--- src/rtl/alarm_ring_if.sv ---
// Signal bundle between the alarm ring sequencer and its neighbours:
// time/alarm compare inputs, debounced buttons, ring status and forwarded buttons.
interface alarm_ring_if;
  logic       alarm_en;
  logic [7:0] cur_hour;
  logic [7:0] cur_min;
  logic [7:0] alm_hour;
  logic [7:0] alm_min;
  logic       btn_stop;
  logic       btn_snooze;
  logic       btn_switch;
  logic       ringing;
  logic       buzzer_en;
  logic [1:0] state;
  logic [1:0] snooze_cnt;
  logic       stop_out;
  logic       snooze_out;
  logic       switch_out;

  modport master (
    output alarm_en, cur_hour, cur_min, alm_hour, alm_min,
    output btn_stop, btn_snooze, btn_switch,
    input  ringing, buzzer_en, state, snooze_cnt,
    input  stop_out, snooze_out, switch_out
  );

  modport slave (
    input  alarm_en, cur_hour, cur_min, alm_hour, alm_min,
    input  btn_stop, btn_snooze, btn_switch,
    output ringing, buzzer_en, state, snooze_cnt,
    output stop_out, snooze_out, switch_out
  );
endinterface

--- src/rtl/alarm_ring_ctl.sv ---
// Alarm ring sequencer: time match, ring/snooze/done FSM, beep gating and
// button arbitration between the alarm and the rest of the clock.
module alarm_ring_ctl #(
  parameter int unsigned TICK_MS    = 1000,
  parameter int unsigned BEEP_MS    = 500,
  parameter int unsigned RING_SEC   = 60,
  parameter int unsigned SNOOZE_SEC = 300,
  parameter int unsigned MAX_SNOOZE = 3
) (
  input logic         clk_1khz,
  input logic         rst,
  alarm_ring_if.slave bus
);

  localparam logic [1:0] StIdle   = 2'd0;
  localparam logic [1:0] StRing   = 2'd1;
  localparam logic [1:0] StSnooze = 2'd2;
  localparam logic [1:0] StDone   = 2'd3;

  localparam int unsigned SecMax = (RING_SEC > SNOOZE_SEC) ? RING_SEC : SNOOZE_SEC;
  localparam int unsigned MsW    = (TICK_MS > 1) ? $clog2(TICK_MS) : 1;
  localparam int unsigned SecW   = $clog2(SecMax + 1);

  localparam logic [MsW-1:0]  MsLast     = MsW'(TICK_MS - 1);
  localparam logic [SecW-1:0] RingLast   = SecW'(RING_SEC - 1);
  localparam logic [SecW-1:0] SnoozeLast = SecW'(SNOOZE_SEC - 1);

  logic [1:0]      state_q, state_d;
  logic [MsW-1:0]  ms_q, ms_d;
  logic [SecW-1:0] sec_q, sec_d;
  logic [1:0]      cnt_q, cnt_d;
  logic [2:0]      btn_prev_q;
  logic [2:0]      mask_q, mask_d;
  logic [2:0]      fwd_q, fwd_d;
  logic            ringing_q, ringing_d;
  logic            buzzer_q, buzzer_d;

  // Button vectors are ordered {switch, snooze, stop}.
  logic [2:0] btn;
  logic [2:0] btn_edge;
  logic [2:0] mask_set;
  logic       match;
  logic       period_done;
  logic       snooze_req;

  always_comb begin
    btn      = {bus.btn_switch, bus.btn_snooze, bus.btn_stop};
    btn_edge = btn & ~btn_prev_q;
    match    = bus.alarm_en && (bus.cur_hour == bus.alm_hour) && (bus.cur_min == bus.alm_min);
    // Last cycle of the ring or snooze period; the transition lands on the next edge.
    period_done = (ms_q == MsLast) &&
                  (sec_q == ((state_q == StRing) ? RingLast : SnoozeLast));
  end

  always_comb begin
    state_d    = state_q;
    ms_d       = ms_q;
    sec_d      = sec_q;
    cnt_d      = cnt_q;
    mask_set   = 3'b000;
    snooze_req = 1'b0;

    case (state_q)
      StIdle: begin
        if (match) begin
          state_d = StRing;
          ms_d    = '0;
          sec_d   = '0;
        end
      end

      StRing: begin
        snooze_req = btn_edge[1] || period_done;
        if (!bus.alarm_en || btn_edge[0]) begin
          state_d = StDone;
        end else if (snooze_req) begin
          if (32'(cnt_q) < MAX_SNOOZE) begin
            state_d = StSnooze;
            cnt_d   = cnt_q + 2'd1;
          end else begin
            state_d = StDone;
          end
        end

        if (state_d != StRing) begin
          // Whatever is held when ringing stops must not leak to the rest of the clock.
          mask_set = 3'b111;
          ms_d     = '0;
          sec_d    = '0;
        end else if (ms_q == MsLast) begin
          ms_d  = '0;
          sec_d = sec_q + 1'b1;
        end else begin
          ms_d = ms_q + 1'b1;
        end
      end

      StSnooze: begin
        if (!bus.alarm_en || btn_edge[0]) begin
          state_d     = StDone;
          mask_set[0] = btn_edge[0];
        end else if (period_done) begin
          state_d = StRing;
          ms_d    = '0;
          sec_d   = '0;
        end else if (ms_q == MsLast) begin
          ms_d  = '0;
          sec_d = sec_q + 1'b1;
        end else begin
          ms_d = ms_q + 1'b1;
        end
      end

      StDone: begin
        if (!match) begin
          state_d = StIdle;
          cnt_d   = 2'd0;
        end
      end

      default: begin
        state_d = StIdle;
      end
    endcase
  end

  always_comb begin
    mask_d    = (mask_q | mask_set) & btn;
    fwd_d     = (state_d == StRing) ? 3'b000 : (btn & ~mask_d);
    ringing_d = (state_d == StRing);
    buzzer_d  = ringing_d && (32'(ms_d) < BEEP_MS);
  end

  always_ff @(posedge clk_1khz) begin
    if (rst) begin
      state_q    <= StIdle;
      ms_q       <= '0;
      sec_q      <= '0;
      cnt_q      <= 2'd0;
      btn_prev_q <= 3'b000;
      mask_q     <= 3'b000;
      fwd_q      <= 3'b000;
      ringing_q  <= 1'b0;
      buzzer_q   <= 1'b0;
    end else begin
      state_q    <= state_d;
      ms_q       <= ms_d;
      sec_q      <= sec_d;
      cnt_q      <= cnt_d;
      btn_prev_q <= btn;
      mask_q     <= mask_d;
      fwd_q      <= fwd_d;
      ringing_q  <= ringing_d;
      buzzer_q   <= buzzer_d;
    end
  end

  assign bus.state      = state_q;
  assign bus.snooze_cnt = cnt_q;
  assign bus.ringing    = ringing_q;
  assign bus.buzzer_en  = buzzer_q;
  assign bus.stop_out   = fwd_q[0];
  assign bus.snooze_out = fwd_q[1];
  assign bus.switch_out = fwd_q[2];

endmodule

--- src/flat_wrapper.sv ---
// flat-port wrapper written by rule: the top's interface ports become plain ports
module alarm_ring_ctl_flat 
#(
  parameter int unsigned TICK_MS    = 1000,
  parameter int unsigned BEEP_MS    = 500,
  parameter int unsigned RING_SEC   = 60,
  parameter int unsigned SNOOZE_SEC = 300,
  parameter int unsigned MAX_SNOOZE = 3
)
  (clk_1khz, rst, bus_alarm_en, bus_cur_hour, bus_cur_min, bus_alm_hour, bus_alm_min, bus_btn_stop, bus_btn_snooze, bus_btn_switch, bus_ringing, bus_buzzer_en, bus_state, bus_snooze_cnt, bus_stop_out, bus_snooze_out, bus_switch_out);
  alarm_ring_if bus_i ();
  input logic clk_1khz;
  input logic rst;
  input wire logic [$bits(bus_i.alarm_en)-1:0] bus_alarm_en;
  input wire logic [$bits(bus_i.cur_hour)-1:0] bus_cur_hour;
  input wire logic [$bits(bus_i.cur_min)-1:0] bus_cur_min;
  input wire logic [$bits(bus_i.alm_hour)-1:0] bus_alm_hour;
  input wire logic [$bits(bus_i.alm_min)-1:0] bus_alm_min;
  input wire logic [$bits(bus_i.btn_stop)-1:0] bus_btn_stop;
  input wire logic [$bits(bus_i.btn_snooze)-1:0] bus_btn_snooze;
  input wire logic [$bits(bus_i.btn_switch)-1:0] bus_btn_switch;
  output wire logic [$bits(bus_i.ringing)-1:0] bus_ringing;
  output wire logic [$bits(bus_i.buzzer_en)-1:0] bus_buzzer_en;
  output wire logic [$bits(bus_i.state)-1:0] bus_state;
  output wire logic [$bits(bus_i.snooze_cnt)-1:0] bus_snooze_cnt;
  output wire logic [$bits(bus_i.stop_out)-1:0] bus_stop_out;
  output wire logic [$bits(bus_i.snooze_out)-1:0] bus_snooze_out;
  output wire logic [$bits(bus_i.switch_out)-1:0] bus_switch_out;
  assign bus_i.alarm_en = bus_alarm_en;
  assign bus_i.cur_hour = bus_cur_hour;
  assign bus_i.cur_min = bus_cur_min;
  assign bus_i.alm_hour = bus_alm_hour;
  assign bus_i.alm_min = bus_alm_min;
  assign bus_i.btn_stop = bus_btn_stop;
  assign bus_i.btn_snooze = bus_btn_snooze;
  assign bus_i.btn_switch = bus_btn_switch;
  assign bus_ringing = bus_i.ringing;
  assign bus_buzzer_en = bus_i.buzzer_en;
  assign bus_state = bus_i.state;
  assign bus_snooze_cnt = bus_i.snooze_cnt;
  assign bus_stop_out = bus_i.stop_out;
  assign bus_snooze_out = bus_i.snooze_out;
  assign bus_switch_out = bus_i.switch_out;
  alarm_ring_ctl #(.TICK_MS(TICK_MS), .BEEP_MS(BEEP_MS), .RING_SEC(RING_SEC), .SNOOZE_SEC(SNOOZE_SEC), .MAX_SNOOZE(MAX_SNOOZE)) u_core (.clk_1khz(clk_1khz), .rst(rst), .bus(bus_i));
endmodule
--- config.mk ---
export PLATFORM = ihp-sg13g2
export DESIGN_NAME = alarm_ring_ctl_flat
export DESIGN_NICKNAME = d
export VERILOG_FILES = /design/src/rtl/alarm_ring_if.sv /design/src/rtl/alarm_ring_ctl.sv /design/src/flat_wrapper.sv
export SDC_FILE = /design/constraint.sdc
export NUM_CORES = 1
export LEC_CHECK = 0
export ABC_AREA = 1
export BUFFER_PORTS_ARGS = -buffer_cell sg13g2_buf_2
export CAP_MARGIN = 25
export CORE_ASPECT_RATIO = 1.5
export CORE_UTILIZATION = 43
export CTS_BUF_LIST = sg13g2_buf_4
export CTS_CLUSTER_DIAMETER = 200
export DETAILED_ROUTE_END_ITERATION = 8
export PLACE_DENSITY = 0.64
export SYNTH_ARGS = -nofsm -noshare
export SYNTH_HDL_FRONTEND = slang
export SYNTH_SLANG_ARGS = --single-unit
--- constraint.sdc ---
create_clock -name clk_1khz -period 1.75 [get_ports clk_1khz]
set_input_delay 0.0875 -clock clk_1khz [delete_from_list [all_inputs] [get_ports clk_1khz]]
set_output_delay 0.0875 -clock clk_1khz [all_outputs]
set_load 0.01 [all_outputs]
==> results of run 1 <==
[synthesized netlist by cell type]
library cell  number  area share, %
a21oi_1           20            4.5
buf_1              1           0.18
tiehi              1           0.18
inv_1             49            6.6
buf_4              1           0.36
nor2b_2            2           0.63
o21ai_1            9            2.0
a22oi_1            3           0.81
nand3_1           21            4.7
and3_1             4            1.3
xor2_1             4            1.4
nand2b_1           7            1.6
nor3_2             3            1.2
nand3b_1           1           0.31
a21oi_2            1           0.36
nor2_1            42            7.6
nor4_1             4            1.1
inv_2              1           0.18
nand2_2            6            1.6
xnor2_1            6            2.2
nand4_1            3           0.81
nand2_1           64             12
nor3_1            17            3.8
nor2b_1            7            1.6
and2_1             3           0.67
a21o_1             2           0.63
dfrbpq_1          33             40
nor2_2             8            2.2
[what timing repair did]
| action | in CTS | in global routing |
|---|---|---|
| resized for setup | 0 | 0 |
| hold endpoints to repair | 0 | 1 |
| hold buffers | 0 | 1 |
[power by group]
part,switching (W),internal (W)
registers,0.000000913,0.00102
clock network,0.000190,0.000200
logic,0.0000628,0.0000493
total,0.000254,0.00127
[layer usage]
layer / wire length (um) / up-vias
Metal1: - / 1213
Metal4: 203 / 2
Metal5: 2 / -
Metal2: 4700 / 906
Metal3: 2840 / 38
[sequential cells by signal, indices dropped and copies added (netlist names)]
register,count
u_core.bus.state,2
u_core.mask_q,3
u_core.btn_prev_q,2
u_core.sec_q,9
u_core.bus.buzzer_en,1
u_core.ms_q,10
u_core.bus.snooze_cnt,2
u_core.fwd_q,3
u_core.bus.ringing,1
[cell type report]
class | count | area share, %
clock buffers | 9 | 2.67
clock inverters | 7 | 0.778
multi-input cells | 237 | 43.2
flip-flops and latches | 33 | 33.0
repair buffers | 54 | 9.89
inverters | 50 | 5.59
tie cells | 33 | 4.89
[path summary, 6_finish.rpt]
check | start | end | slack, ns | cells past startpoint
min | rst | u_core.btn_prev_q[0] | 0.02 | 2
min reg2reg | u_core.mask_q[2] | u_core.fwd_q[2] | 0.26 | 1
max reg2reg | u_core.bus.state[0] | u_core.bus.buzzer_en | 0.19 | 14
max | u_core.bus.state[0] | u_core.bus.buzzer_en | 0.19 | 14
[metrics by stage]
stage,setup slack (ns),cells,cell area [um2]
floorplan,0.471,355,4270
global route,0.0301,423,4900
global placement,0.253,406,4710
finish,0.193,423,4900
CTS,0.188,422,4880
detailed placement,0.196,406,4710
[kinds of logic (layout without fill, tap and decap cells)]
logic type,count (synthesis),in the layout,synth area share [%]
compound gates,35,35,8.32
simple gates,192,192,40.5
buf+inv,52,120,7.33
flops,33,33,40.1
xor+xnor,10,10,3.60
other cells,1,33,0.180
==> summary.txt, run 1 <==
Global route
  – Most Used Layer, Global Route: Metal2
  – Pin count of the biggest net entering global routing: 9
  – Antenna violations before repair: 0
  – Global Route Usage Sum: 6.30%
  – Metal2 usage in global routing: between 10% and 20%
  – GR Util Metal4: 0%
  – Grt ovf: 0
  – Metal3 Resource Use GR: 8.19%
  – First-pass GRT wire length: between 10 and 15 mm
  – Vias in the first global route: 2125

CTS
  – CTS Buf Count: 9
  – Reg clk slew, reported paths: about 0.040 ns
  – Clk root buf: buf_4
  – Post-CTS Repair Setup Buffers: 0
  – Latest clock arrival within the worst-skew pair: 0.22 ns
  – Clock Tree Buf Depth: 2
  – Clk sinks: 33
  – CTS tree: done
  – CTS H-tree depth: 3

Yosys
  – Yosys cell types: 28
  – Ys Warns: 1
  – Avg Inst Size Synth: around 12 um2
  – Register bit total from synthesis: 33
  – Syn Inst Count: 323
  – Seq/Total Area, Yosys: about 40%
  – Mapped Area: 4040 um2

Timing
  – Final Slew Violations: 0
  – Final worst-path cycle share: 89.0%
  – Max-fanout violation count: 0
  – Hold Fails Final Rpt: 0
  – Setup TNS: 0 ns
  – Slew margin rel.: 88.7%
  – Minimum clock period: approximately 1.6 ns
  – Maximum clock rate: between 600 and 700 MHz
  – Setup Viol. Count Final: 0
  – Hold WS: 0.0215 ns
  – Clock Skews: ~0.0046 ns
  – RSZ-0062 raised after global routing: no
  – Worst-Margin Slew: 0.284 ns

Setup path
  – Crit. End Element: flop
  – Crit path max fanout: 8
  – Worst Setup Path Type: flop to flop
  – Crit path DAT: 1.66 ns
  – Sequence of cells on the critical path: inv_1 > nor2_2 > nand2_1 > nand2_1 > nor2_1 > nand2_2 > nand4_1 > nand2_2 > buf_1 > nand2_1 > nand2_1 > nand2_1 > nor2_1 > a21oi_1
  – Cell mode on critical path: nand2_1
  – Kind of start point of the critical path: flop
  – CP peak stage delay: ~0.22 ns
  – Slowest cell on crit path: dfrbpq_1
  – CP bufs+invs: 2
  – Data required, critical path: around 1.9 ns
  – Family with the most delay on the worst path: simple AND/OR/NAND/NOR gates

Finish
  – Share of cells above drive strength 1: roughly 18%
  – Final net count: roughly 460
  – Final core utilization: between 50% and 60%
  – Most frequent cells in the layout: nand2_1, inv_1, buf_2, nor2_1
  – Layout area overhead: 21.4%
  – ANT cells: 0
  – Area of the multi-input gates: 2120 um2
  – Commonest non-fill, non-tap cell in the layout: nand2_1
  – Seq. cell area: 1620 um2
  – # fillers: ~590

Floorplan
  – Initial core utilization: a little over two fifths
  – Total I/O pin count: 47
  – Die Ht: around 150 um
  – Row count: 31
  – Core ar.: 9220 um2
  – Die area: around 18000 um2
  – Tapcell count: 0
  – Die width: around 110 um

Routing
  – Via-to-Cell Ratio: roughly 5.1
  – DR vias: 2159
  – DR DRC count: 0
  – Drt first pass iters: 4
  – WL final: between 7 and 8 mm
  – Routed WL per cell: 18.3 um
  – Routed Antenna Nets: 0
  – Iter 0 DRT Violations: 134

Placement
  – HPWL after detailed placement: between 6 and 7 mm
  – GPL Wtd Cong: 0.436
  – Port-buffer cells: 46

Run
  – Max-cap violations: 0

Power and ir drop
  – Leakage: ~280 nW
  – Power Total: between 0.0015 and 0.002 W
  – Peak VDD IR: between 0.002 and 0.0025 V
  – Power per cell area: roughly 310 nW/um2

Run status
  – Outcome: finished, final reports clean

Worst hold path
  – Worst hold path class: input port to flop
No activity file was read; power rests on OpenSTA's default activity.
==> run 2: changes to the inputs <==
ABC_AREA = not set   (was 1)
PLACE_DENSITY = 0.65   (was 0.64)
==> summary.txt, run 2 <==
Routing
  – Routed Antenna Nets: 0
  – Via-to-Cell Ratio: approximately 5.5
  – DR DRC count: 0
  – Routed WL per cell: 20.9 um
  – DR vias: ~1800
  – Iter 0 DRT Violations: 123
  – WL final: 6.92 mm
  – Drt first pass iters: 4

Global route
  – Vias in the first global route: about 1900
  – First-pass GRT wire length: ~11 mm
  – Antenna violations before repair: 0
  – Global Route Usage Sum: under 10%
  – Grt ovf: 0
  – Pin count of the biggest net entering global routing: 9

CTS
  – Post_cts resized: 0
  – Clk root buf: buf_4
  – CTS tree: done
  – Post-CTS Repair Setup Buffers: 0
  – Cts hold-fix bufs: 0
  – Clk sinks: 33
  – Reg clk slew, reported paths: ~0.040 ns
  – CTS H-tree depth: 3
  – Latest clock arrival within the worst-skew pair: about 0.22 ns
  – CTS Buf Count: 9
  – Clock Tree Buf Depth: 2

Yosys
  – Seq/Total Area, Yosys: between 40% and 50%
  – Synth area leader: dfrbpq_1
  – Top cells by area, synth: dfrbpq_1, xor2_1, nor2_1
  – Post-synth top area share: ~44%
  – Yosys cell types: 33
  – Ys Warns: 1
  – Largest family of logic cells by synthesized area: simple AND/OR/NAND/NOR gates
  – Mux contribution to synthesized area: between 1 and 1.5%
  – Compound-Gate Fraction of Synth Area: 10.5%
  – XOR/XNOR Fraction of Synth Area: about a tenth
  – Most common cell in the netlist: dfrbpq_1
  – Syn Inst Count: roughly 230
  – Primary FF master, synth: dfrbpq_1
  – Avg Inst Size Synth: 15.5 um2
  – Register bit total from synthesis: 33
  – Synth cell count leaders: dfrbpq_1, nor2_1, xor2_1, o21ai_1, nand2_1
  – Mapped Area: between 3000 and 4000 um2
  – Simple-Gate Fraction of Synth Area: between 20% and 30%

Run status
  – Outcome: finished, final reports clean

Worst hold path
  – Worst hold path class: input port to flop
  – Hold path depth: 2

Placement
  – DP Worst Slack: slightly above 0.09 ns
  – HPWL after detailed placement: about 5.6 mm
  – GPL Wtd Cong: 0.580
  – Port-buffer cells: between 40 and 50
  – Placed Cells: approximately 320

Floorplan
  – Die area: about 16000 um2
  – Total I/O pin count: 47
  – Die width: 110 um
  – Core ar.: approximately 8200 um2
  – Tapcell count: 0
  – Row count: 29
  – Initial core utilization: between 40 and 50%
  – Die Ht: between 100 and 150 um

Finish
  – Final net count: between 300 and 400
  – ANT cells: 0
  – Most frequent cells in the layout: buf_2, dfrbpq_1, tiehi, nor2_1, xor2_1
  – Commonest non-fill, non-tap cell in the layout: buf_2
  – Layout Cells excl Fill: roughly 330
  – Largest regs: u_core.ms_q (10), u_core.sec_q (9)
  – Reg with most FFs: u_core.ms_q
  – Layout area overhead: 22.6%
  – Area of the multi-input gates: 1880 um2
  – Seq. cell area: around 1600 um2
  – # fillers: approximately 490
  – Largest register FFs: 10
  – Share of cells above drive strength 1: a little under a fifth

Run
  – Max-cap violations: 0

Timing
  – RSZ-0062 raised after global routing: no
  – Hold Fails Final Rpt: 0
  – Slew margin rel.: 90.1%
  – Setup Viol. Count Final: 0
  – Minimum clock period: between 1.5 and 2 ns
  – Final worst slack: about 0.13 ns
  – Setup TNS: 0 ns
  – Max-fanout violation count: 0
  – Maximum clock rate: around 620 MHz
  – Clock Skews: ~0.005 ns
  – Final worst-path cycle share: between 90 and 100%
  – Final Slew Violations: 0
  – Worst-Margin Slew: 0.248 ns

Setup path
  – Worst Setup Path Type: flop to flop
  – Kind of start point of the critical path: flop
  – Reg2reg path depth: 7
  – Crit path DAT: ~1.7 ns
  – Crit. End Element: flop
  – Crit path max fanout: 5
  – Data required, critical path: 1.84 ns

Power and ir drop
  – Power per cell area: around 340 nW/um2
  – Leakage: 245 nW
  – Peak VDD IR: 0.00322 V
==> run 2: changes by cell type in the layout (fill, tap and decap cells not counted), sizes merged, moves of 5 or more <==
cell   previous run  this run
and2              3        10
nand3            21        11
xor2              4        22
nand2            70        15
nor3             20         7
inv              57        19
o21ai             9        16
nor2             50        27
a21oi            21        14
nand4             3         8
==> run 2: final timing paths <==
path | start | end | slack, ns
worst max-delay path | u_core.sec_q[5] | u_core.fwd_q[0] | 0.13
worst min register to register | u_core.mask_q[1] | u_core.fwd_q[1] | 0.26
worst min-delay path | rst | u_core.bus.snooze_cnt[0] | 0.03
worst max register to register | u_core.sec_q[5] | u_core.fwd_q[0] | 0.13
==> run 2: critical path: stages, from the launching register on <==
cell and delay [ns]:
dfrbpq_1 0.21, nand4_1 0.12, nor4_1 0.22, and4_2 0.27, o21ai_1 0.09, a221oi_1 0.26
o21ai_1 0.19, nor4_2 0.12
==> run 2: where the power goes <==
| part | internal (W) | switching (W) |
|---|---|---|
| sequential | 0.00103 | 0.00000241 |
| clock | 0.000200 | 0.000191 |
| combinational | 0.0000450 | 0.0000453 |
| total | 0.00127 | 0.000239 |
==> run 2: layout make-up <==
cell class	instances	share of cell area, %
Clock buffer	9	2.93
Clock inverter	7	0.855
Inverter	12	1.47
Multi-Input combinational cell	182	42.3
Sequential cell	33	36.3
Tie cell	33	5.37
Timing Repair Buffer	55	10.8
==> run 2: metal layers <==
metal   track usage, %  share of wire (%)  wire [um]  up-vias
Metal1               -                  -          -      990
Metal2            16.7                 54       3770      785
Metal3            9.61                 43       2950       32
Metal4           0.149                2.9        199        0
Metal5               0                  0          0        -
==> run 2: logic make-up (layout without fill, tap and decap cells) <==
| family | count (synthesis) | count (layout) |
|---|---|---|
| other | 1 | 33 |
| DFF | 33 | 33 |
| and+or+nand+nor | 115 | 115 |
| AOI/OAI and AO/OA | 39 | 39 |
| xor gates and xnor gates | 25 | 25 |
| muxes | 3 | 3 |
| buffers and inverters | 18 | 83 |
==> run 2: per-stage QoR <==
stage / area (um2) / total power, W / util (%) / hold slack, ns
CTS: 4460 / 0.00152 / 54.6 / 0.0181
detailed placement: 4290 / 0.00113 / 52.6 / 0.252
global route: 4460 / 0.00156 / 54.6 / 0.00954
floorplan: 3870 / 0.00109 / - / 0.143
global placement: 4290 / 0.00113 / 52.6 / 0.253
finish: 4460 / 0.00151 / 54.6 / 0.0289
